<file path="src/rtl/brch_tag_ctrl.sv">
// brch_tag_ctrl: allocates/retires branch checkpoint tags in an in-order ring and sequences mispredict flushes.
// Define BRCH_TAG_CHK_EN to build the sticky tag_err index checker.
module brch_tag_ctrl #(
  parameter int NUM_TAGS   = 4,
  parameter int TAG_W      = 2,
  parameter int IDX_W      = 6,
  parameter int POS_W      = 7,
  parameter int FLUSH_HOLD = 2
) (
  input  logic                clk,
  input  logic                rst,
  input  logic                dec_vld,
  input  logic [3:0]          dec_brch,
  input  logic [IDX_W-1:0]    dec_indx,
  input  logic [4*POS_W-1:0]  dec_pos,
  output logic [4*TAG_W-1:0]  alloc_tag,
  output logic                stall_dec,
  input  logic                cmt_brch,
  input  logic [IDX_W-1:0]    cmt_brch_indx,
  input  logic                mis_pred,
  input  logic [IDX_W-1:0]    brch_mis_indx,
  input  logic                flush_ack,
  output logic                flush,
  output logic [POS_W-1:0]    flush_pos,
  output logic [NUM_TAGS-1:0] flush_mask,
  output logic                all_nop,
  output logic [TAG_W:0]      free_cnt,
  output logic                tag_err
);
  localparam int CNT_W = TAG_W + 1;
  localparam int CW = TAG_W + 2;
  typedef enum logic [1:0] {IDLE, FLUSH, DRAIN} state_t;
  state_t r_state, w_state_nx;
  logic [NUM_TAGS-1:0] r_vld;
  logic [IDX_W-1:0] r_indx [NUM_TAGS];
  logic [POS_W-1:0] r_pos [NUM_TAGS];
  logic [TAG_W-1:0] r_head, r_tail;
  logic [CNT_W-1:0] r_count, r_free;
  logic [POS_W-1:0] r_flush_pos;
  logic [NUM_TAGS-1:0] r_flush_mask;
  logic [2:0] r_hold;
  logic w_idle, w_pop, w_mis, w_hit, w_fit, w_alloc, w_ack;
  logic [2:0] w_n;
  logic [TAG_W-1:0] w_e;
  logic [NUM_TAGS-1:0] w_kill, w_vld_pop;
  logic [CNT_W-1:0] w_kcnt, w_count_nx;
  logic [CW-1:0] w_room;
  // Lane tags are tail plus the number of older branch lanes in the group.
  always_comb begin
    w_n = 3'd0;
    alloc_tag = '0;
    for (int k = 0; k < 4; k++) begin
      if (dec_brch[k]) alloc_tag[k*TAG_W +: TAG_W] = r_tail + w_n[TAG_W-1:0];
      w_n = w_n + {2'b0, dec_brch[k]};
    end
    if (!dec_vld) w_n = 3'd0;
  end
  assign w_idle = r_state == IDLE;
  assign w_pop = cmt_brch && r_vld[r_head] && cmt_brch_indx == r_indx[r_head];
  assign w_room = CW'(NUM_TAGS) - CW'(r_count) + CW'(w_pop);
  assign w_fit = CW'(w_n) <= w_room;
  assign w_mis = w_idle && mis_pred;
  assign w_alloc = w_idle && !mis_pred && dec_vld && w_fit;
  assign w_ack = r_state == FLUSH && flush_ack;
  assign stall_dec = (dec_vld && !w_fit) || mis_pred || !w_idle;
  assign all_nop = w_mis || !w_idle;
  assign flush = r_state == FLUSH;
  assign flush_pos = r_flush_pos;
  assign flush_mask = r_flush_mask;
  assign free_cnt = r_free;
  // Search sees the queue after this cycle's commit; oldest match wins.
  always_comb begin
    w_vld_pop = r_vld;
    if (w_pop) w_vld_pop[r_head] = 1'b0;
    w_hit = 1'b0;
    w_e = '0;
    for (int k = NUM_TAGS - 1; k >= 0; k--)
      if (w_vld_pop[r_head + TAG_W'(k)] && r_indx[r_head + TAG_W'(k)] == brch_mis_indx) begin
        w_hit = 1'b1;
        w_e = r_head + TAG_W'(k);
      end
    w_kill = '0;
    w_kcnt = '0;
    for (int k = 0; k < NUM_TAGS; k++)
      if (w_hit && w_vld_pop[k] && (TAG_W'(k) - r_head) > (w_e - r_head)) begin
        w_kill[k] = 1'b1;
        w_kcnt = w_kcnt + CNT_W'(1);
      end
    w_count_nx = r_count - CNT_W'(w_pop);
    if (w_alloc) w_count_nx = w_count_nx + CNT_W'(w_n);
    if (w_mis) w_count_nx = w_count_nx - w_kcnt;
  end
  always_comb
    w_state_nx = w_mis ? FLUSH : w_ack ? DRAIN : (r_state == DRAIN && r_hold == 3'd0) ? IDLE : r_state;
  always_ff @(posedge clk) begin
    if (rst) begin
      r_state <= IDLE;
      r_vld <= '0;
      r_head <= '0;
      r_tail <= '0;
      r_count <= '0;
      r_free <= CNT_W'(NUM_TAGS);
      r_flush_pos <= '0;
      r_flush_mask <= '0;
      r_hold <= '0;
    end else begin
      r_state <= w_state_nx;
      r_count <= w_count_nx;
      r_free <= CNT_W'(NUM_TAGS) - w_count_nx;
      if (w_pop) begin
        r_vld[r_head] <= 1'b0;
        r_head <= r_head + TAG_W'(1);
      end
      if (w_mis) begin
        r_vld <= w_vld_pop & ~w_kill;
        r_tail <= w_hit ? w_e + TAG_W'(1) : r_tail;
        r_flush_pos <= w_hit ? r_pos[w_e] : dec_pos[POS_W-1:0];
        r_flush_mask <= w_kill;
      end
      if (w_alloc) begin
        for (int k = 0; k < 4; k++)
          if (dec_brch[k]) begin
            r_vld[alloc_tag[k*TAG_W +: TAG_W]] <= 1'b1;
            r_indx[alloc_tag[k*TAG_W +: TAG_W]] <= dec_indx + IDX_W'(k);
            r_pos[alloc_tag[k*TAG_W +: TAG_W]] <= dec_pos[k*POS_W +: POS_W];
          end
        r_tail <= r_tail + w_n[TAG_W-1:0];
      end
      if (w_ack) begin
        r_flush_mask <= '0;
        r_hold <= 3'(FLUSH_HOLD - 1);
      end else if (r_state == DRAIN && r_hold != 3'd0) r_hold <= r_hold - 3'd1;
    end
  end
`ifdef BRCH_TAG_CHK_EN
  logic r_tag_err;
  always_ff @(posedge clk) begin
    if (rst) r_tag_err <= 1'b0;
    else if ((cmt_brch && !w_pop) || (w_mis && !w_hit)) r_tag_err <= 1'b1;
  end
  assign tag_err = r_tag_err;
`else
  assign tag_err = 1'b0;
`endif
endmodule
</file>
<file path="config.mk">
export PLATFORM = asap7
export DESIGN_NAME = brch_tag_ctrl
export DESIGN_NICKNAME = d
export VERILOG_FILES = /design/src/rtl/brch_tag_ctrl.sv
export SDC_FILE = /design/constraint.sdc
export NUM_CORES = 1
export LEC_CHECK = 0
export ABC_AREA = 1
export ABC_CLOCK_PERIOD_IN_PS = 640
export BUFFER_PORTS_ARGS = -buffer_cell BUFx4_ASAP7_75t_R
export CORE_MARGIN = 1
export CORE_UTILIZATION = 55
export CORNER = BC
export CTS_CLUSTER_DIAMETER = 25
export DETAILED_ROUTE_END_ITERATION = 16
export PLACE_DENSITY = 0.81
export SYNTH_ARGS = -nofsm -noshare
export SYNTH_HDL_FRONTEND = slang
export SYNTH_SLANG_ARGS = --single-unit
</file>
<file path="constraint.sdc">
# times in ps, capacitances in fF
create_clock -name clk -period 640 [get_ports clk]
set_input_delay 32 -clock clk [delete_from_list [all_inputs] [get_ports clk]]
set_output_delay 32 -clock clk [all_outputs]
set_load 1 [all_outputs]
</file>
<file path="asap7_excerpts/config.mk">
# Excerpt of asap7/config.mk
# A value set with ?= is a default, which the design's own settings replace.
export DONT_USE_CELLS          = *x1p*_ASAP7* *xp*_ASAP7*
export DONT_USE_CELLS          += SDF* ICG*
export PLACE_DENSITY ?= 0.60
export MIN_ROUTING_LAYER       ?= M2
export MIN_CLK_ROUTING_LAYER   ?= M4
export MAX_ROUTING_LAYER       ?= M7
</file>
<file path="asap7_excerpts/tech.lef">
# Excerpt of asap7/lef/asap7_tech_1x_201209.lef
LAYER M1
  TYPE ROUTING ;
  DIRECTION VERTICAL ;
  PITCH 0.036 ;
  WIDTH 0.018 ;
END M1
LAYER M2
  TYPE ROUTING ;
  DIRECTION HORIZONTAL ;
  WIDTH 0.018 ;
  PITCH 0.045 0.036 ;
END M2
LAYER M3
  TYPE ROUTING ;
  DIRECTION VERTICAL ;
  PITCH 0.036 ;
  WIDTH 0.018 ;
END M3
LAYER M4
  TYPE ROUTING ;
  DIRECTION HORIZONTAL ;
  PITCH 0.048 ;
  WIDTH 0.024 ;
END M4
LAYER M5
  TYPE ROUTING ;
  DIRECTION VERTICAL ;
  PITCH 0.048 ;
  WIDTH 0.024 ;
END M5
LAYER M6
  TYPE ROUTING ;
  DIRECTION HORIZONTAL ;
  PITCH 0.064 ;
  WIDTH 0.032 ;
END M6
LAYER M7
  TYPE ROUTING ;
  DIRECTION VERTICAL ;
  PITCH 0.064 ;
  WIDTH 0.032 ;
  TYPE ROUTING ;
  DIRECTION VERTICAL ;
END M7
# Excerpt of asap7/lef/asap7sc7p5t_28_R_1x_220121a.lef
SITE asap7sc7p5t
  CLASS CORE ;
  SIZE 0.054 BY 0.270 ;
END asap7sc7p5t
</file>
<file path="asap7_excerpts/setRC.tcl">
# Excerpt of asap7/setRC.tcl
# Resistance in kohm and capacitance in fF, per um of wire. Final timing uses extracted values instead.
set_layer_rc -layer M2 -resistance 4.62311E-02 -capacitance 1.84542E-01
set_layer_rc -layer M3 -resistance 3.63251E-02 -capacitance 1.53955E-01
set_layer_rc -layer M4 -resistance 2.03083E-02 -capacitance 1.89434E-01
set_layer_rc -layer M5 -resistance 1.93005E-02 -capacitance 1.71593E-01
set_layer_rc -layer M6 -resistance 1.18619E-02 -capacitance 1.76146E-01
set_layer_rc -layer M7 -resistance 1.25311E-02 -capacitance 1.47030E-01
set_wire_rc -signal -resistance 3.23151E-02 -capacitance 1.73323E-01
set_wire_rc -clock -resistance 5.13971E-02 -capacitance 1.44549E-01
</file>
<file path="asap7_excerpts/cells.lib">
/* An excerpt, not the whole library; the values are those that the flow read. Cells: for some kinds
   of gate, the type with the most total area after synthesis of run 1. It also covers part of the
   worst setup path after synthesis of run 1. Delay tables are given for some arcs of that path, cut
   to the rows and columns near its slews and loads. Of an arc's conditions, only those that set its
   delay on the path are kept. Further tables are examples, with their first few index points only.
   All files have the units and conditions of the first. Other cells, attributes and tables are
   omitted. */
/* asap7/lib/NLDM/asap7sc7p5t_INVBUF_RVT_FF_nldm_220122.lib.gz */
library (asap7sc7p5t_INVBUF_RVT_FF_nldm_211120) {
  delay_model : table_lookup;
  capacitive_load_unit (1,ff);
  leakage_power_unit : "1pW";
  time_unit : "1ps";
  voltage_unit : "1V";
  nom_temperature : 0;
  nom_voltage : 0.77;
  operating_conditions (PVT_0P77V_0C) {
    process : 1;
    temperature : 0;
    voltage : 0.77;
  }
  lu_table_template (delay_template_7x7_x1) {
    variable_1 : input_net_transition;
    variable_2 : total_output_net_capacitance;
  }
  cell (BUFx6f_ASAP7_75t_R) {
    area : 0.1458;
    pin (Y) {
      direction : output;
      function : "A";
      timing () {
        related_pin : "A";
        timing_sense : positive_unate;
        timing_type : combinational;
        cell_rise (delay_template_7x7_x1) {
          index_1 ("10, 20");
          index_2 ("11.52, 23.04, 46.08");
          values ( \
            "17.3573, 22.7503, 33.1754", \
            "19.9247, 25.3504, 35.7968" \
          );
        }
      }
    }
    pin (A) {
      direction : input;
      capacitance : 1.33316;
      rise_capacitance : 1.33316;
      fall_capacitance : 1.32962;
    }
  }
}
/* asap7/lib/NLDM/asap7sc7p5t_OA_RVT_FF_nldm_211120.lib.gz */
library (asap7sc7p5t_OA_RVT_FF_nldm_211120) {
  lu_table_template (delay_template_7x7_x1) {
    variable_1 : input_net_transition;
    variable_2 : total_output_net_capacitance;
  }
  cell (OAI21x1_ASAP7_75t_R) {
    area : 0.11664;
    leakage_power () {
      value : 91.5746;
    }
    pin (Y) {
      direction : output;
      function : "(!A1 * !A2) + (!B)";
      timing () {
        related_pin : "A1";
        timing_sense : negative_unate;
        timing_type : combinational;
        cell_rise (delay_template_7x7_x1) {
          index_1 ("5, 10");
          index_2 ("0.72, 1.44");
          values ( \
            "7.6241, 9.54004", \
            "9.12952, 11.0154" \
          );
        }
      }
    }
    pin (A1) {
      direction : input;
      capacitance : 1.23921;
      rise_capacitance : 1.23921;
      fall_capacitance : 1.22492;
    }
    pin (A2) {
      direction : input;
      capacitance : 1.07892;
      rise_capacitance : 1.07761;
      fall_capacitance : 1.07892;
    }
    pin (B) {
      direction : input;
      capacitance : 1.37889;
      rise_capacitance : 1.37827;
      fall_capacitance : 1.37889;
    }
  }
}
/* asap7/lib/NLDM/asap7sc7p5t_SIMPLE_RVT_FF_nldm_211120.lib.gz */
library (asap7sc7p5t_SIMPLE_RVT_FF_nldm_250407) {
  lu_table_template (delay_template_7x7) {
    variable_1 : input_net_transition;
    variable_2 : total_output_net_capacitance;
  }
  power_lut_template (power_template_7x7) {
    variable_1 : input_transition_time;
    variable_2 : total_output_net_capacitance;
  }
  cell (MAJx2_ASAP7_75t_R) {
    area : 0.13122;
    pin (Y) {
      direction : output;
      function : "(A * B) + (A * C) + (B * C)";
      timing () {
        related_pin : "A";
        timing_sense : positive_unate;
        timing_type : combinational;
        when : "(!B * C)";
        cell_rise (delay_template_7x7) {
          index_1 ("20, 40");
          index_2 ("1.44, 2.88, 5.76");
          values ( \
            "21.0802, 23.6593, 28.0703", \
            "25.2244, 27.8291, 32.314" \
          );
        }
      }
    }
    pin (A) {
      direction : input;
      capacitance : 0.660089;
      rise_capacitance : 0.660089;
      fall_capacitance : 0.659783;
    }
    pin (B) {
      direction : input;
      capacitance : 1.2507;
      rise_capacitance : 1.23965;
      fall_capacitance : 1.2507;
    }
    pin (C) {
      direction : input;
      capacitance : 1.07706;
      rise_capacitance : 1.07451;
      fall_capacitance : 1.07706;
    }
  }
  cell (NAND2x2_ASAP7_75t_R) {
    area : 0.1458;
    pin (Y) {
      direction : output;
      function : "(!A) + (!B)";
      timing () {
        related_pin : "B";
        timing_sense : negative_unate;
        timing_type : combinational;
        cell_rise (delay_template_7x7) {
          index_1 ("10, 20");
          index_2 ("5.76, 11.52, 23.04, 46.08");
          values ( \
            "14.0515, 21.8378, 37.182, 67.673", \
            "17.418, 25.23, 40.6147, 71.1516" \
          );
        }
      }
    }
    pin (A) {
      direction : input;
      capacitance : 2.09909;
      rise_capacitance : 2.09909;
      fall_capacitance : 2.03619;
    }
    pin (B) {
      direction : input;
      capacitance : 2.22176;
      rise_capacitance : 2.21795;
      fall_capacitance : 2.22176;
    }
  }
  cell (NOR2x1_ASAP7_75t_R) {
    area : 0.08748;
    cell_leakage_power : 45.8729;
    leakage_power () {
      value : 45.8729;
    }
    pin (Y) {
      direction : output;
      function : "(!A * !B)";
      internal_power () {
        related_pin : "B";
        rise_power (power_template_7x7) {
          index_1 ("5, 10, 20");
          index_2 ("0.72, 1.44");
          values ( \
            "0.582777, 0.596245", \
            "0.567803, 0.578972", \
            "0.565157, 0.570824" \
          );
        }
      }
    }
    pin (A) {
      direction : input;
      capacitance : 1.08944;
      rise_capacitance : 1.05275;
      fall_capacitance : 1.08944;
    }
    pin (B) {
      direction : input;
      capacitance : 1.10419;
      rise_capacitance : 1.10419;
      fall_capacitance : 1.10223;
    }
  }
  cell (NOR2x2_ASAP7_75t_R) {
    area : 0.1458;
    pin (Y) {
      direction : output;
      function : "(!A * !B)";
      timing () {
        related_pin : "B";
        timing_sense : negative_unate;
        timing_type : combinational;
        cell_fall (delay_template_7x7) {
          index_1 ("20, 40, 80");
          index_2 ("2.88, 5.76, 11.52");
          values ( \
            "11.553, 15.7468, 22.679", \
            "14.6501, 20.1329, 28.7236", \
            "18.793, 26.023, 37.358" \
          );
        }
      }
    }
    pin (A) {
      direction : input;
      capacitance : 2.10831;
      rise_capacitance : 2.03878;
      fall_capacitance : 2.10831;
    }
    pin (B) {
      direction : input;
      capacitance : 2.22658;
      rise_capacitance : 2.22658;
      fall_capacitance : 2.22236;
    }
  }
}
/* asap7/lib/NLDM/asap7sc7p5t_SEQ_RVT_FF_nldm_220123.lib */
library (asap7sc7p5t_SEQ_RVT_FF_nldm_220123) {
  power_lut_template (passive_power_template_7x1) {
    variable_1 : input_transition_time;
  }
  cell (DFFHQNx1_ASAP7_75t_R) {
    area : 0.2916;
    leakage_power () {
      value : 150.698;
    }
    pin (QN) {
      direction : output;
      function : "IQN";
    }
    pin (CLK) {
      direction : input;
      capacitance : 0.52201;
      rise_capacitance : 0.517449;
      fall_capacitance : 0.52201;
      internal_power () {
        when : "(!D * !QN)";
        fall_power (passive_power_template_7x1) {
          index_1 ("5, 10, 20");
          values ( \
            "0.729938, 0.724046, 0.718802" \
          );
        }
      }
    }
    pin (D) {
      direction : input;
      capacitance : 0.62135;
      rise_capacitance : 0.62135;
      fall_capacitance : 0.619256;
    }
    ff (IQN,IQNN) {
      clocked_on : "CLK";
      next_state : "!D";
    }
  }
}
</file>
The excerpt's cells in the synthesized netlist of run 1:

Instances and area
* DFFHQNx1: number 83, area of all instances 24.203 um2
* NOR2x1: number 145, area of all instances 12.685 um2
* OAI21x1: number 100, area of all instances 11.664 um2
* NOR2x2: number 12, area of all instances 1.750 um2
* BUFx6f: number 5, area of all instances 0.729 um2
* NAND2x2: number 5, area of all instances 0.729 um2
* MAJx2: number 1, area of all instances 0.131 um2
* other types (40): number 924, area of all instances 85.803 um2
* all cells: number 1275, area of all instances 137.694 um2

Cell delays on the worst setup path before layout of run 1:

Ideal clock, no wire load.

* path type: register to register
* launch clock arrival: 0.0 ps

Arc by arc
* DFFHQNx1: pins CLK -> QN, edge in and out rise -> fall, input slew 0.0 ps, fanout 3, load 3.39 fF, cell delay 41.6 ps, output arrival 41.6 ps
* INVx2: pins A -> Y, edge in and out fall -> rise, input slew 27.2 ps, fanout 3, load 4.09 fF, cell delay 14.7 ps, output arrival 56.4 ps
* BUFx6f: pins A -> Y, edge in and out rise -> rise, input slew 18.4 ps, fanout 10, load 12.88 fF, cell delay 20.1 ps, output arrival 76.5 ps
* OAI21x1: pins B -> Y, edge in and out rise -> fall, input slew 16.5 ps, fanout 1, load 1.09 fF, cell delay 10.0 ps, output arrival 86.5 ps
* NOR2x1: pins A -> Y, edge in and out fall -> rise, input slew 11.9 ps, fanout 2, load 2.18 fF, cell delay 12.4 ps, output arrival 98.9 ps
* OAI21x1: pins A2 -> Y, edge in and out rise -> fall, input slew 16.6 ps, fanout 1, load 1.05 fF, cell delay 8.7 ps, output arrival 107.6 ps
* NAND2x1: pins A -> Y, edge in and out fall -> rise, input slew 10.7 ps, fanout 2, load 2.16 fF, cell delay 13.6 ps, output arrival 121.2 ps
* NOR2x1: pins B -> Y, edge in and out rise -> fall, input slew 18.5 ps, fanout 1, load 2.22 fF, cell delay 13.3 ps, output arrival 134.5 ps
* NAND2x2: pins B -> Y, edge in and out fall -> rise, input slew 16.2 ps, fanout 9, load 12.28 fF, cell delay 24.9 ps, output arrival 159.4 ps
* NOR2x2: pins B -> Y, edge in and out rise -> fall, input slew 42.5 ps, fanout 7, load 9.38 fF, cell delay 26.0 ps, output arrival 185.5 ps
* NAND2x1: pins B -> Y, edge in and out fall -> rise, input slew 35.5 ps, fanout 2, load 1.53 fF, cell delay 16.4 ps, output arrival 201.9 ps
* AOI21x1: pins A2 -> Y, edge in and out rise -> fall, input slew 18.8 ps, fanout 3, load 3.26 fF, cell delay 13.9 ps, output arrival 215.7 ps
* [5 not listed]
* MAJx2: pins A -> Y, edge in and out rise -> rise, input slew 24.3 ps, fanout 2, load 1.16 fF, cell delay 21.5 ps, output arrival 328.0 ps
* AND3x1: pins B -> Y, edge in and out rise -> rise, input slew 8.6 ps, fanout 3, load 2.55 fF, cell delay 23.5 ps, output arrival 351.5 ps
* INVx1: pins A -> Y, edge in and out rise -> fall, input slew 19.6 ps, fanout 2, load 2.01 fF, cell delay 11.7 ps, output arrival 363.2 ps
* AO21x1: pins B -> Y, edge in and out fall -> fall, input slew 14.5 ps, fanout 1, load 0.43 fF, cell delay 16.1 ps, output arrival 379.4 ps
* OA211x2: pins B -> Y, edge in and out fall -> fall, input slew 6.1 ps, fanout 1, load 1.65 fF, cell delay 26.3 ps, output arrival 405.7 ps
* FAx1: pins CI -> CON, edge in and out fall -> rise, input slew 11.8 ps, fanout 1, load 1.08 fF, cell delay 17.4 ps, output arrival 423.1 ps
* NAND2x1: pins A -> Y, edge in and out rise -> fall, input slew 28.9 ps, fanout 1, load 0.92 fF, cell delay 8.8 ps, output arrival 431.9 ps
* XNOR2x2: pins B -> Y, edge in and out fall -> rise, input slew 11.2 ps, fanout 1, load 1.08 fF, cell delay 21.5 ps, output arrival 453.4 ps
* XOR2x2: pins B -> Y, edge in and out rise -> rise, input slew 8.1 ps, fanout 1, load 1.08 fF, cell delay 24.1 ps, output arrival 477.5 ps
* XOR2x2: pins B -> Y, edge in and out rise -> fall, input slew 8.0 ps, fanout 2, load 1.93 fF, cell delay 20.6 ps, output arrival 498.1 ps
* AND2x2: pins A -> Y, edge in and out fall -> fall, input slew 9.8 ps, fanout 2, load 1.84 fF, cell delay 17.0 ps, output arrival 515.2 ps
* OAI21x1: pins A1 -> Y, edge in and out fall -> rise, input slew 8.3 ps, fanout 1, load 0.62 fF, cell delay 8.4 ps, output arrival 523.5 ps

* data arrival time: 523.5 ps
* required time: 625.0 ps
* setup slack: 101.4 ps

==> results of run 1 <==
==> registers in the layout, summed over array words and instances, names as in the netlist, named ones only <==
register,flops
free_cnt,2
flush_mask,4
r_tail,2
r_state,2
r_pos,28
r_vld,4
r_head,2
r_indx,24
r_count,3
r_hold,3
flush_pos,7
==> logic make-up (layout without fill, tap and decap cells) <==
family                     count (synthesis)  in the layout
adders and majority gates                  4              4
xor gates and xnor gates                  46             46
AOI/OAI and AO/OA                        446            446
other                                      1              1
and+or+nand+nor                          449            449
buffers and inverters                    246            300
DFF                                       83             83
==> layer usage <==
metal | wire length [um] | vias to the layer above | GRT usage
M7 | 0 | - | 0
M1 | - | 4318 | -
M6 | 0 | 0 | 0
M4 | 351 | 67 | 0.02419
M3 | 1661 | 780 | 0.2584
M2 | 1161 | 6029 | 0.2800
M5 | 72 | 2 | 0.02236
==> area by class of cell <==
class | instances | area, sq um
Tie cell | 1 | 0.04374
Timing Repair Buffer | 101 | 9.987
Multi-Input combinational cell | 945 | 99.52
Fill cell | 1347 | 99.14
Clock inverter | 3 | 0.4957
Inverter | 183 | 8.209
Tap cell | 116 | 3.383
Sequential cell | 83 | 24.20
Clock buffer | 13 | 1.939
==> per-stage QoR <==
step                utilization  hold WS [ps]  power [mW]  cell area (sq um)  worst slack (ps)
floorplan                     -         34.64      0.7179              137.7             101.4
global placement         0.5872         35.97      0.7808              145.0             48.41
detailed placement       0.5872         35.93      0.7844              145.0             41.55
CTS                      0.5973        0.3828      0.9343              147.5             42.37
global route             0.5985        0.9203      0.9622              147.8             13.22
finish                   0.5985         2.906      0.9368              147.8             28.52
==> power groups by stage <==
stage | combinational [mW] | sequential [mW] | clock (mW)
6_report | 0.436 | 0.344 | 0.157
5_1_grt | 0.454 | 0.346 | 0.162
2_1_floorplan | 0.377 | 0.341 | 0
4_1_cts | 0.434 | 0.344 | 0.157
3_5_place_dp | 0.432 | 0.352 | 0
3_3_place_gp | 0.429 | 0.351 | 0
==> worst max-delay path by stage <==
stage	end	slack (ps)
after floorplan	free_cnt[2]	101
after global placement	free_cnt[2]	48
after detailed placement	free_cnt[2]	42
after CTS	free_cnt[2]	42
after global routing	free_cnt[2]	13
final	r_pos[2][1]	29
==> layout by cell type (no fill, tap or decap), drive strengths merged, types with 4 or more instances in the layout <==
cell and n:
AO22 4, AO221 5, INV 185, NOR3 10
DFFHQN 83, OAI22 4, AO32 8, OAI21 100
AOI22 18, AO21 123, BUF 114, OA21 56
AND3 68, AOI21 88, NAND2 130, NOR2 157
AND2 63, AOI211 4, OR4 6, NAND3 9
XOR2 43, OA211 33
==> worst max-delay path: cells and delay by family, from the launching register on <==
family / cells / cell delay, ps
simple gates: 14 / 294
flops: 1 / 39
buf+inv: 6 / 158
compound gates: 5 / 75
==> repair_timing <==
| action | 4_1_cts | 5_1_grt |
|---|---|---|
| endpoints found under the hold margin | 1 | 4 |
| hold buffers | 1 | 4 |
| resized for setup | 0 | 0 |
==> metrics.yaml, run 1 <==
critical_path:
  timing.critical_path.to_type: "register"
  cpMostUsedCell: "NOR2x1"
  reg2reg_path_depth: 25
  critical_path.startpoint_type: "register"
  cp_data_arrival_time_ps: 650
  cp_slowest_stage_delay_ps: 42
  worst-r2r-setup-slack_ps: 29
  path_max_fanout: 25
  crit_path_top_delay_cell: "AND3x4"
  critPathRequiredTime_ps: 678
  worstSetupPathType: "reg2reg"
  timing.rr.end: "r_pos[2][1]"
placement:
  hpwl_um: 2644
  io_buffer_count: 80
  place.detailed.instances: 1424
  gp_congestion: 0.6495
sta:
  tightestPinTransition_ps: 144.4
  max_clock_freq_mhz: 1635
  min_period_over_period: 0.9554
  final.setup_skew_ps: 4.637
  slew-limit-headroom: 0.5489
  unrepaired_setup_endpoints_after_global_routing: "false"
  min_period_ps: 611.5
  timing.setup.tns_ps: 0
  hold_viol_final: 0
  setup_viol_count_final: 0
  maxSlewViolCount: 0
finish:
  layoutNonFillerInstCount: 1445
  antenna-diode-count: 0
  drive_gt1_frac: 0.2626
  fin_nets: 1383
  syn2layout_area_growth_pct: 7.327
synth:
  dominant_combinational_cell_family_by_area_after_synthesis: "compound AO/OA/AOI/OAI gates"
  syn_area_sq_um: 137.7
  most_frequent_cells_after_synthesis: "INVx1 (175), NOR2x1 (145), NAND2x1 (125), AO21x1 (122), OAI21x1 (100)"
  ys_async_sr_fraction: 0
  synthXorXnorAreaFrac: 0.05368
  yosys.area.top_type: "DFFHQNx1"
  synth_adder_area_share: 0.005400
  postSynthAreaPerCell_sq_um: 0.1080
  ys.flop_type: "DFFHQNx1"
  syn_nets: 1334
  compound_gate_portion_of_the_synthesized_area: 0.3548
  synthSimpleGateAreaFrac: 0.3089
  synth-seq-area-share: 0.1758
  post_synth_num_cell_types: 47
  ys_top_cells_by_area: "DFFHQNx1 (18%), NOR2x1 (9.2%), OAI21x1 (8.5%), NAND2x1 (7.9%), AO21x1 (7.8%)"
  gate_count_of_the_mapped_netlist: 1275
  synth-seq-cells: 83
  yosys_warnings: 1
  synth_top_area_frac: 0.1758
  yosysMostFrequentCell: "INVx1"
route:
  detail-route-antenna-nets: 0
  drc: 0
  via_count: 11200
  detail_route.wirelength_um: 3247
  average_via_count_per_standard_cell: 7.748
  detail_route.iter0.violations: 251
  detailedRoute.firstPassIterationCount: 4
  routedWlPerCell_um: 2.247
cts:
  buffer_type_at_the_clock_tree_root: "BUFx4"
  clk_latency_ps: 51
  worst_path_clk_slew_ps: 22
  cts_post_setup_buffers_inserted: 0
  total_cts_buffers: 9
  tritoncts_sink_count: 83
  cts_max_path_buffers: 2
  cts_tree: "done"
  cts_max_level: 3
floorplan:
  placeable_core_region_sq_um: 246.9
  die_area_sq_um: 317.6
  rows: 58
  ios: 82
  fp.dieH_um: 17.82
  die_width_um: 17.82
  start_util: 0.5576
min_path:
  hold_class: "in2reg"
  whs_endpoint: "flush_pos[5]"
  timing.hold.worst.start: "dec_pos[5]"
  hold_path_depth: 3
global_routing:
  grt.overflow.total: 0
  grt_first_pass_wirelength_um: 5002
  grt_pass1_vias: 9857
  largest_net_degree_at_the_start_of_global_routing: 27
  grt.total_usage: 0.1212
status:
  run_status: "finished clean"
power_and_ir_drop:
  p_int_mw: 0.5814
  comb_power_share: 0.465
  cellPowerDensity_nw_per_um2: 6339
  power_switching_share: 0.3793
  p_leak_nw: 99.43
  power.clock.fraction: 0.167
  reported_net_switching_power_mw: 0.3553
  power_frac_seq: 0.367
  max-vdd-ir-drop_v: 0.002623
run:
  timing.max_cap.violations: 0
Note: power is estimated with default switching activity, not from simulation.
==> run 2, diff against run 1 <==
Settings changed: SETUP_SLACK_MARGIN set to 50.0.
==> metrics.yaml, run 2 (synthesis results as in run 1) <==
route:
  via_count: 11230
  detail_route.wirelength_um: 3286
  detail-route-antenna-nets: 0
  average_via_count_per_standard_cell: 7.678
  detailedRoute.firstPassIterationCount: 4
  routedWlPerCell_um: 2.248
  detail_route.iter0.violations: 295
  drc: 0
placement:
  io_buffer_count: 80
  hpwl_um: 2644
  gp_congestion: 0.6495
sta:
  final.setup_skew_ps: 4.990
  timing.setup.tns_ps: 0
  maxSlewViolCount: 0
  min_period_ps: 576.0
  min_period_over_period: 0.9000
  unrepaired_setup_endpoints_after_global_routing: "false"
  slew-limit-headroom: 0.6253
  setup_viol_count_final: 0
  hold_viol_final: 0
  max_clock_freq_mhz: 1736
  tightestPinTransition_ps: 119.9
power_and_ir_drop:
  p_leak_nw: 102.5
  reported_net_switching_power_mw: 0.3580
  p_int_mw: 0.5850
  power_frac_seq: 0.366
  max-vdd-ir-drop_v: 0.002626
  power.clock.fraction: 0.166
  design_power_total_mw: 0.9431
  cellPowerDensity_nw_per_um2: 6292
  power_switching_share: 0.3796
  comb_power_share: 0.468
cts:
  buffer_type_at_the_clock_tree_root: "BUFx4"
  worst_path_clk_slew_ps: 22
  cts_max_level: 3
  cts_tree: "done"
  cts_max_path_buffers: 2
  tritoncts_sink_count: 83
  total_cts_buffers: 9
  clk_latency_ps: 51
finish:
  antenna-diode-count: 0
  mostFrequentLayoutCells: "INVx1 (173), NOR2x1 (143), NAND2x1 (123)"
  drive_gt1_frac: 0.2779
  largest_reg_flops: 28
  nFillCells: 1327
  fin_nets: 1400
  layout_commonest_cell: "INVx1"
  syn2layout_area_growth_pct: 8.852
global_routing:
  largest_net_degree_at_the_start_of_global_routing: 27
  grt.overflow.total: 0
  grt.total_usage: 0.1216
  grt_pass1_vias: 9889
  grt_first_pass_wirelength_um: 5016
floorplan:
  placeable_core_region_sq_um: 246.9
  die_width_um: 17.82
  rows: 58
  start_util: 0.5576
  ios: 82
  die_area_sq_um: 317.6
  fp.dieH_um: 17.82
critical_path:
  worstSetupPathType: "reg2reg"
  crit_path_top_delay_cell: "DFFHQNx1"
  timing.critical_path.to_type: "register"
  critical_path.startpoint_type: "register"
  critPathRequiredTime_ps: 682
  cp_data_arrival_time_ps: 618
  path_max_fanout: 25
  cp_slowest_stage_delay_ps: 40
run:
  timing.max_cap.violations: 0
status:
  run_status: "finished clean"
min_path:
  hold_class: "in2reg"
==> run 2: cell count changes in the layout (fill, tap and decap cells not counted), moves of 2 or more <==
cell,change
NAND2x2,+3
NAND2x1,-2
NOR2x2,+2
BUFx3,+13
BUFx4f,+2
INVx2,+2
INVx1,-2
NOR2x1,-2
==> run 2: final timing paths <==
kind	to	slack [ps]	from	cells after the start
max	free_cnt[2]	64	register	28
min	flush_pos[5]	3	dec_pos[5]	3
max reg2reg	free_cnt[2]	64	register	28
min reg2reg	r_pos[2][4]	36	r_pos[2][4]	1
==> run 2: per-layer routing <==
metal  track usage  share of wire  wire [um]  vias to the layer above
M7               0              0          0                        -
M6               0              0          0                        0
M5         0.02236          0.023         74                        0
M4         0.02322           0.11        366                       74
M3          0.2598           0.51       1684                      756
M2          0.2814           0.35       1160                     6042
M1               -              -          -                     4353
==> run 2: repair_timing <==
| item | CTS | global route |
|---|---|---|
| endpoints found under the setup margin | 4 | 33 |
| hold buffers | 1 | 4 |
| gates resized for setup | 1 | 15 |
| pin swaps | 2 | 3 |
| hold endpoints to repair | 1 | 4 |
| cloned | 0 | 1 |
| setup buffers | 5 | 11 |
==> run 2: worst max-delay path, delay by kind of cell (launching register included) <==
family          cells  cell delay, ps
simple gates       11             182
compound gates      9             163
buf+inv             4              77
xor+xnor            3              68
flops               1              40
fa+ha+maj           1              18
==> run 2: per-stage QoR <==
stage                     utilization  instances  instance area, sq um  hold slack [ps]  worst slack, ps
after floorplan                     -       1275                 137.7            34.64            101.4
after global placement         0.5872       1424                 145.0            35.97            48.41
after detailed placement       0.5872       1424                 145.0            35.93            41.55
after CTS                      0.5993       1446                 148.0           0.3828            51.96
after global routing           0.6070       1462                 149.9           0.9203            51.93
final                          0.6070       1462                 149.9            3.008            64.00
==> run 2: area by class of cell <==
type,count,area (sq um),area share
timing repair buffer,117,11.56,0.07714
clock buffer,13,1.939,0.01294
tap,116,3.383,0.02257
tie,1,0.04374,0.0002918
clock inverter,3,0.4957,0.003307
multi-input combinational,946,99.92,0.6666
inverter,183,8.325,0.05554
sequential,83,24.22,0.1616
==> run 2: power groups by stage <==
stage	logic, mW	registers, mW	clock network [mW]
6_report	0.441	0.345	0.157
5_1_grt	0.459	0.347	0.162
4_1_cts	0.434	0.344	0.157
3_5_place_dp	0.432	0.352	0
3_3_place_gp	0.429	0.351	0
2_1_floorplan	0.377	0.341	0
==> run 3, diff against run 2 <==
Settings changed: CAP_MARGIN set to 20, REMOVE_ABC_BUFFERS set to 1.
==> metrics.yaml, run 3 (synthesis results as in run 1) <==
floorplan:
  rows: 58
  fp.dieH_um: 17.82
  start_util: 0.5576
  die_width_um: 17.82
  die_area_sq_um: 317.6
  ios: 82
  placeable_core_region_sq_um: 246.9
sta:
  tightestPinTransition_ps: 123.9
  maxSlewViolCount: 0
  hold_viol_final: 0
  unrepaired_setup_endpoints_after_global_routing: "false"
  holdWs_ps: 1.697
  min_period_ps: 575.4
  setup_viol_count_final: 0
  max_clock_freq_mhz: 1738
  min_period_over_period: 0.8991
  slew-limit-headroom: 0.6129
  timing.setup.tns_ps: 0
  final.setup_skew_ps: 6.032
critical_path:
  critical_path.cell_chain: "BUFx6f, BUFx3, OAI21x1, NOR2x1, OAI21x1, NAND2x1, NAND3x2, NOR2x2, NAND2x1, AND3x1, AOI21x1, NOR2x1, NOR2x1, AO21x2, NAND3x2, INVx3, AND3x2, BUFx3, AND2x2, INVx2, AND3x4, INVx2, OA21x2, AOI22x1"
  worstSetupPathType: "reg2reg"
  critical_path.startpoint_type: "register"
  timing.critical_path.to_type: "register"
  critPathRequiredTime_ps: 679
  cpMostUsedCell: "NOR2x1"
  crit_path_top_delay_cell: "DFFHQNx2"
  path_max_fanout: 23
  cp_slowest_stage_delay_ps: 44
  cp_data_arrival_time_ps: 615
run:
  timing.max_cap.violations: 0
power_and_ir_drop:
  p_leak_nw: 101.8
  p_int_mw: 0.5603
  power_frac_seq: 0.373
  reported_net_switching_power_mw: 0.3585
  cellPowerDensity_nw_per_um2: 6162
  power.clock.fraction: 0.154
  comb_power_share: 0.473
  design_power_total_mw: 0.9188
  power_switching_share: 0.3901
  max-vdd-ir-drop_v: 0.002467
global_routing:
  grt.total_usage: 0.1226
  grt.overflow.total: 0
  grt_first_pass_wirelength_um: 5061
  largest_net_degree_at_the_start_of_global_routing: 27
  grt_pass1_vias: 9957
cts:
  tritoncts_sink_count: 83
  worst_path_clk_slew_ps: 27
  buffer_type_at_the_clock_tree_root: "BUFx4"
  clk_latency_ps: 51
  cts_tree: "done"
  cts_max_level: 3
  cts_max_path_buffers: 2
  total_cts_buffers: 9
route:
  via_count: 11330
  drc: 0
  detail_route.wirelength_um: 3285
  routedWlPerCell_um: 2.247
  m3_length_um: 1640
  detailroute.wirelength.m4_um: 451
  detail-route-antenna-nets: 0
  detailedRoute.firstPassIterationCount: 4
  average_via_count_per_standard_cell: 7.751
  detail_route.iter0.violations: 227
  routedLengthm2_um: 1120
placement:
  gp_congestion: 0.6358
  io_buffer_count: 80
  hpwl_um: 2576
finish:
  largest_reg_flops: 28
  mostFrequentLayoutCells: "INVx1 (173), NOR2x1 (144), NAND2x1 (123)"
  antenna-diode-count: 0
  layout_commonest_cell: "INVx1"
  syn2layout_area_growth_pct: 8.301
  nFillCells: 1345
  fin_nets: 1400
  drive_gt1_frac: 0.2771
min_path:
  timing.hold.worst.start: "dec_pos[21]"
  hold_class: "in2reg"
status:
  run_status: "finished clean"
[run 3: cell types whose count changed in the layout (fill, tap and decap cells not counted), moves of 2 or more]
cell | before | now
BUFx2 | 7 | 5
INVx5 | 0 | 2
INVx6 | 0 | 3
BUFx24 | 2 | 0
BUFx12 | 0 | 2
[run 3: worst paths after layout]
check                                   end  slack [ps]  cells past startpoint
worst max-delay path            r_pos[2][1]          65                     24
worst min-delay path            r_pos[3][0]           2                      3
worst max register to register  r_pos[2][1]          65                     24
worst min register to register  r_pos[3][4]          37                      1
[run 3: layout make-up]
class                           instances  area (sq um)  area share
Tap cell                              116         3.383     0.02268
Sequential cell                        83         24.23      0.1625
Timing Repair Buffer                  117         11.47     0.07695
Clock buffer                           11         1.385    0.009288
Inverter                              183         8.238     0.05524
Clock inverter                          5        0.5249    0.003520
Multi-Input combinational cell        946         99.84      0.6695
Tie cell                                1       0.04374   0.0002933
[run 3: per-stage QoR]
stage | utilization | instance area (sq um) | instances | setup WS (ps)
after floorplan | - | 132.0 | 1212 | -94.77
final | 0.6039 | 149.1 | 1462 | 64.59
after CTS | 0.5970 | 147.4 | 1446 | 46.88
after global routing | 0.6039 | 149.1 | 1462 | 49.44
after global placement | 0.5876 | 145.1 | 1426 | 37.73
after detailed placement | 0.5876 | 145.1 | 1426 | 30.31
[run 3: power by group through the flow]
stage	registers, mW	clock network, mW	logic (mW)
floorplan	0.342	0	0.370
global placement	0.350	0	0.427
detailed placement	0.350	0	0.431
CTS	0.342	0.142	0.432
global route	0.345	0.147	0.453
finish	0.343	0.142	0.435
[run 3: worst max-delay path: cells and delay by family, from the launching register on]
kind / cells / cell delay, ps
AO/OA/AOI/OAI: 6 / 89
buffers and inverters: 6 / 137
flip-flops: 1 / 44
AND/OR/NAND/NOR: 12 / 267
[run 3: what timing repair did]
| item | 4_1_cts | 5_1_grt |
|---|---|---|
| resized for setup | 4 | 5 |
| endpoints found under the setup margin | 22 | 38 |
| hold buffers | 3 | 2 |
| hold endpoints to repair | 3 | 3 |
| cloned | 0 | 1 |
| setup buffers | 1 | 13 |
| pin swaps | 2 | 5 |
[run 3: per-layer routing]
metal  track usage  share of wire  up-vias
M2          0.2820           0.34     5981
M3          0.2556           0.50      914
M1               -              -     4352
M5         0.02337          0.022        0
M7               0              0        -
M6               0              0        0
M4         0.03275           0.14       85
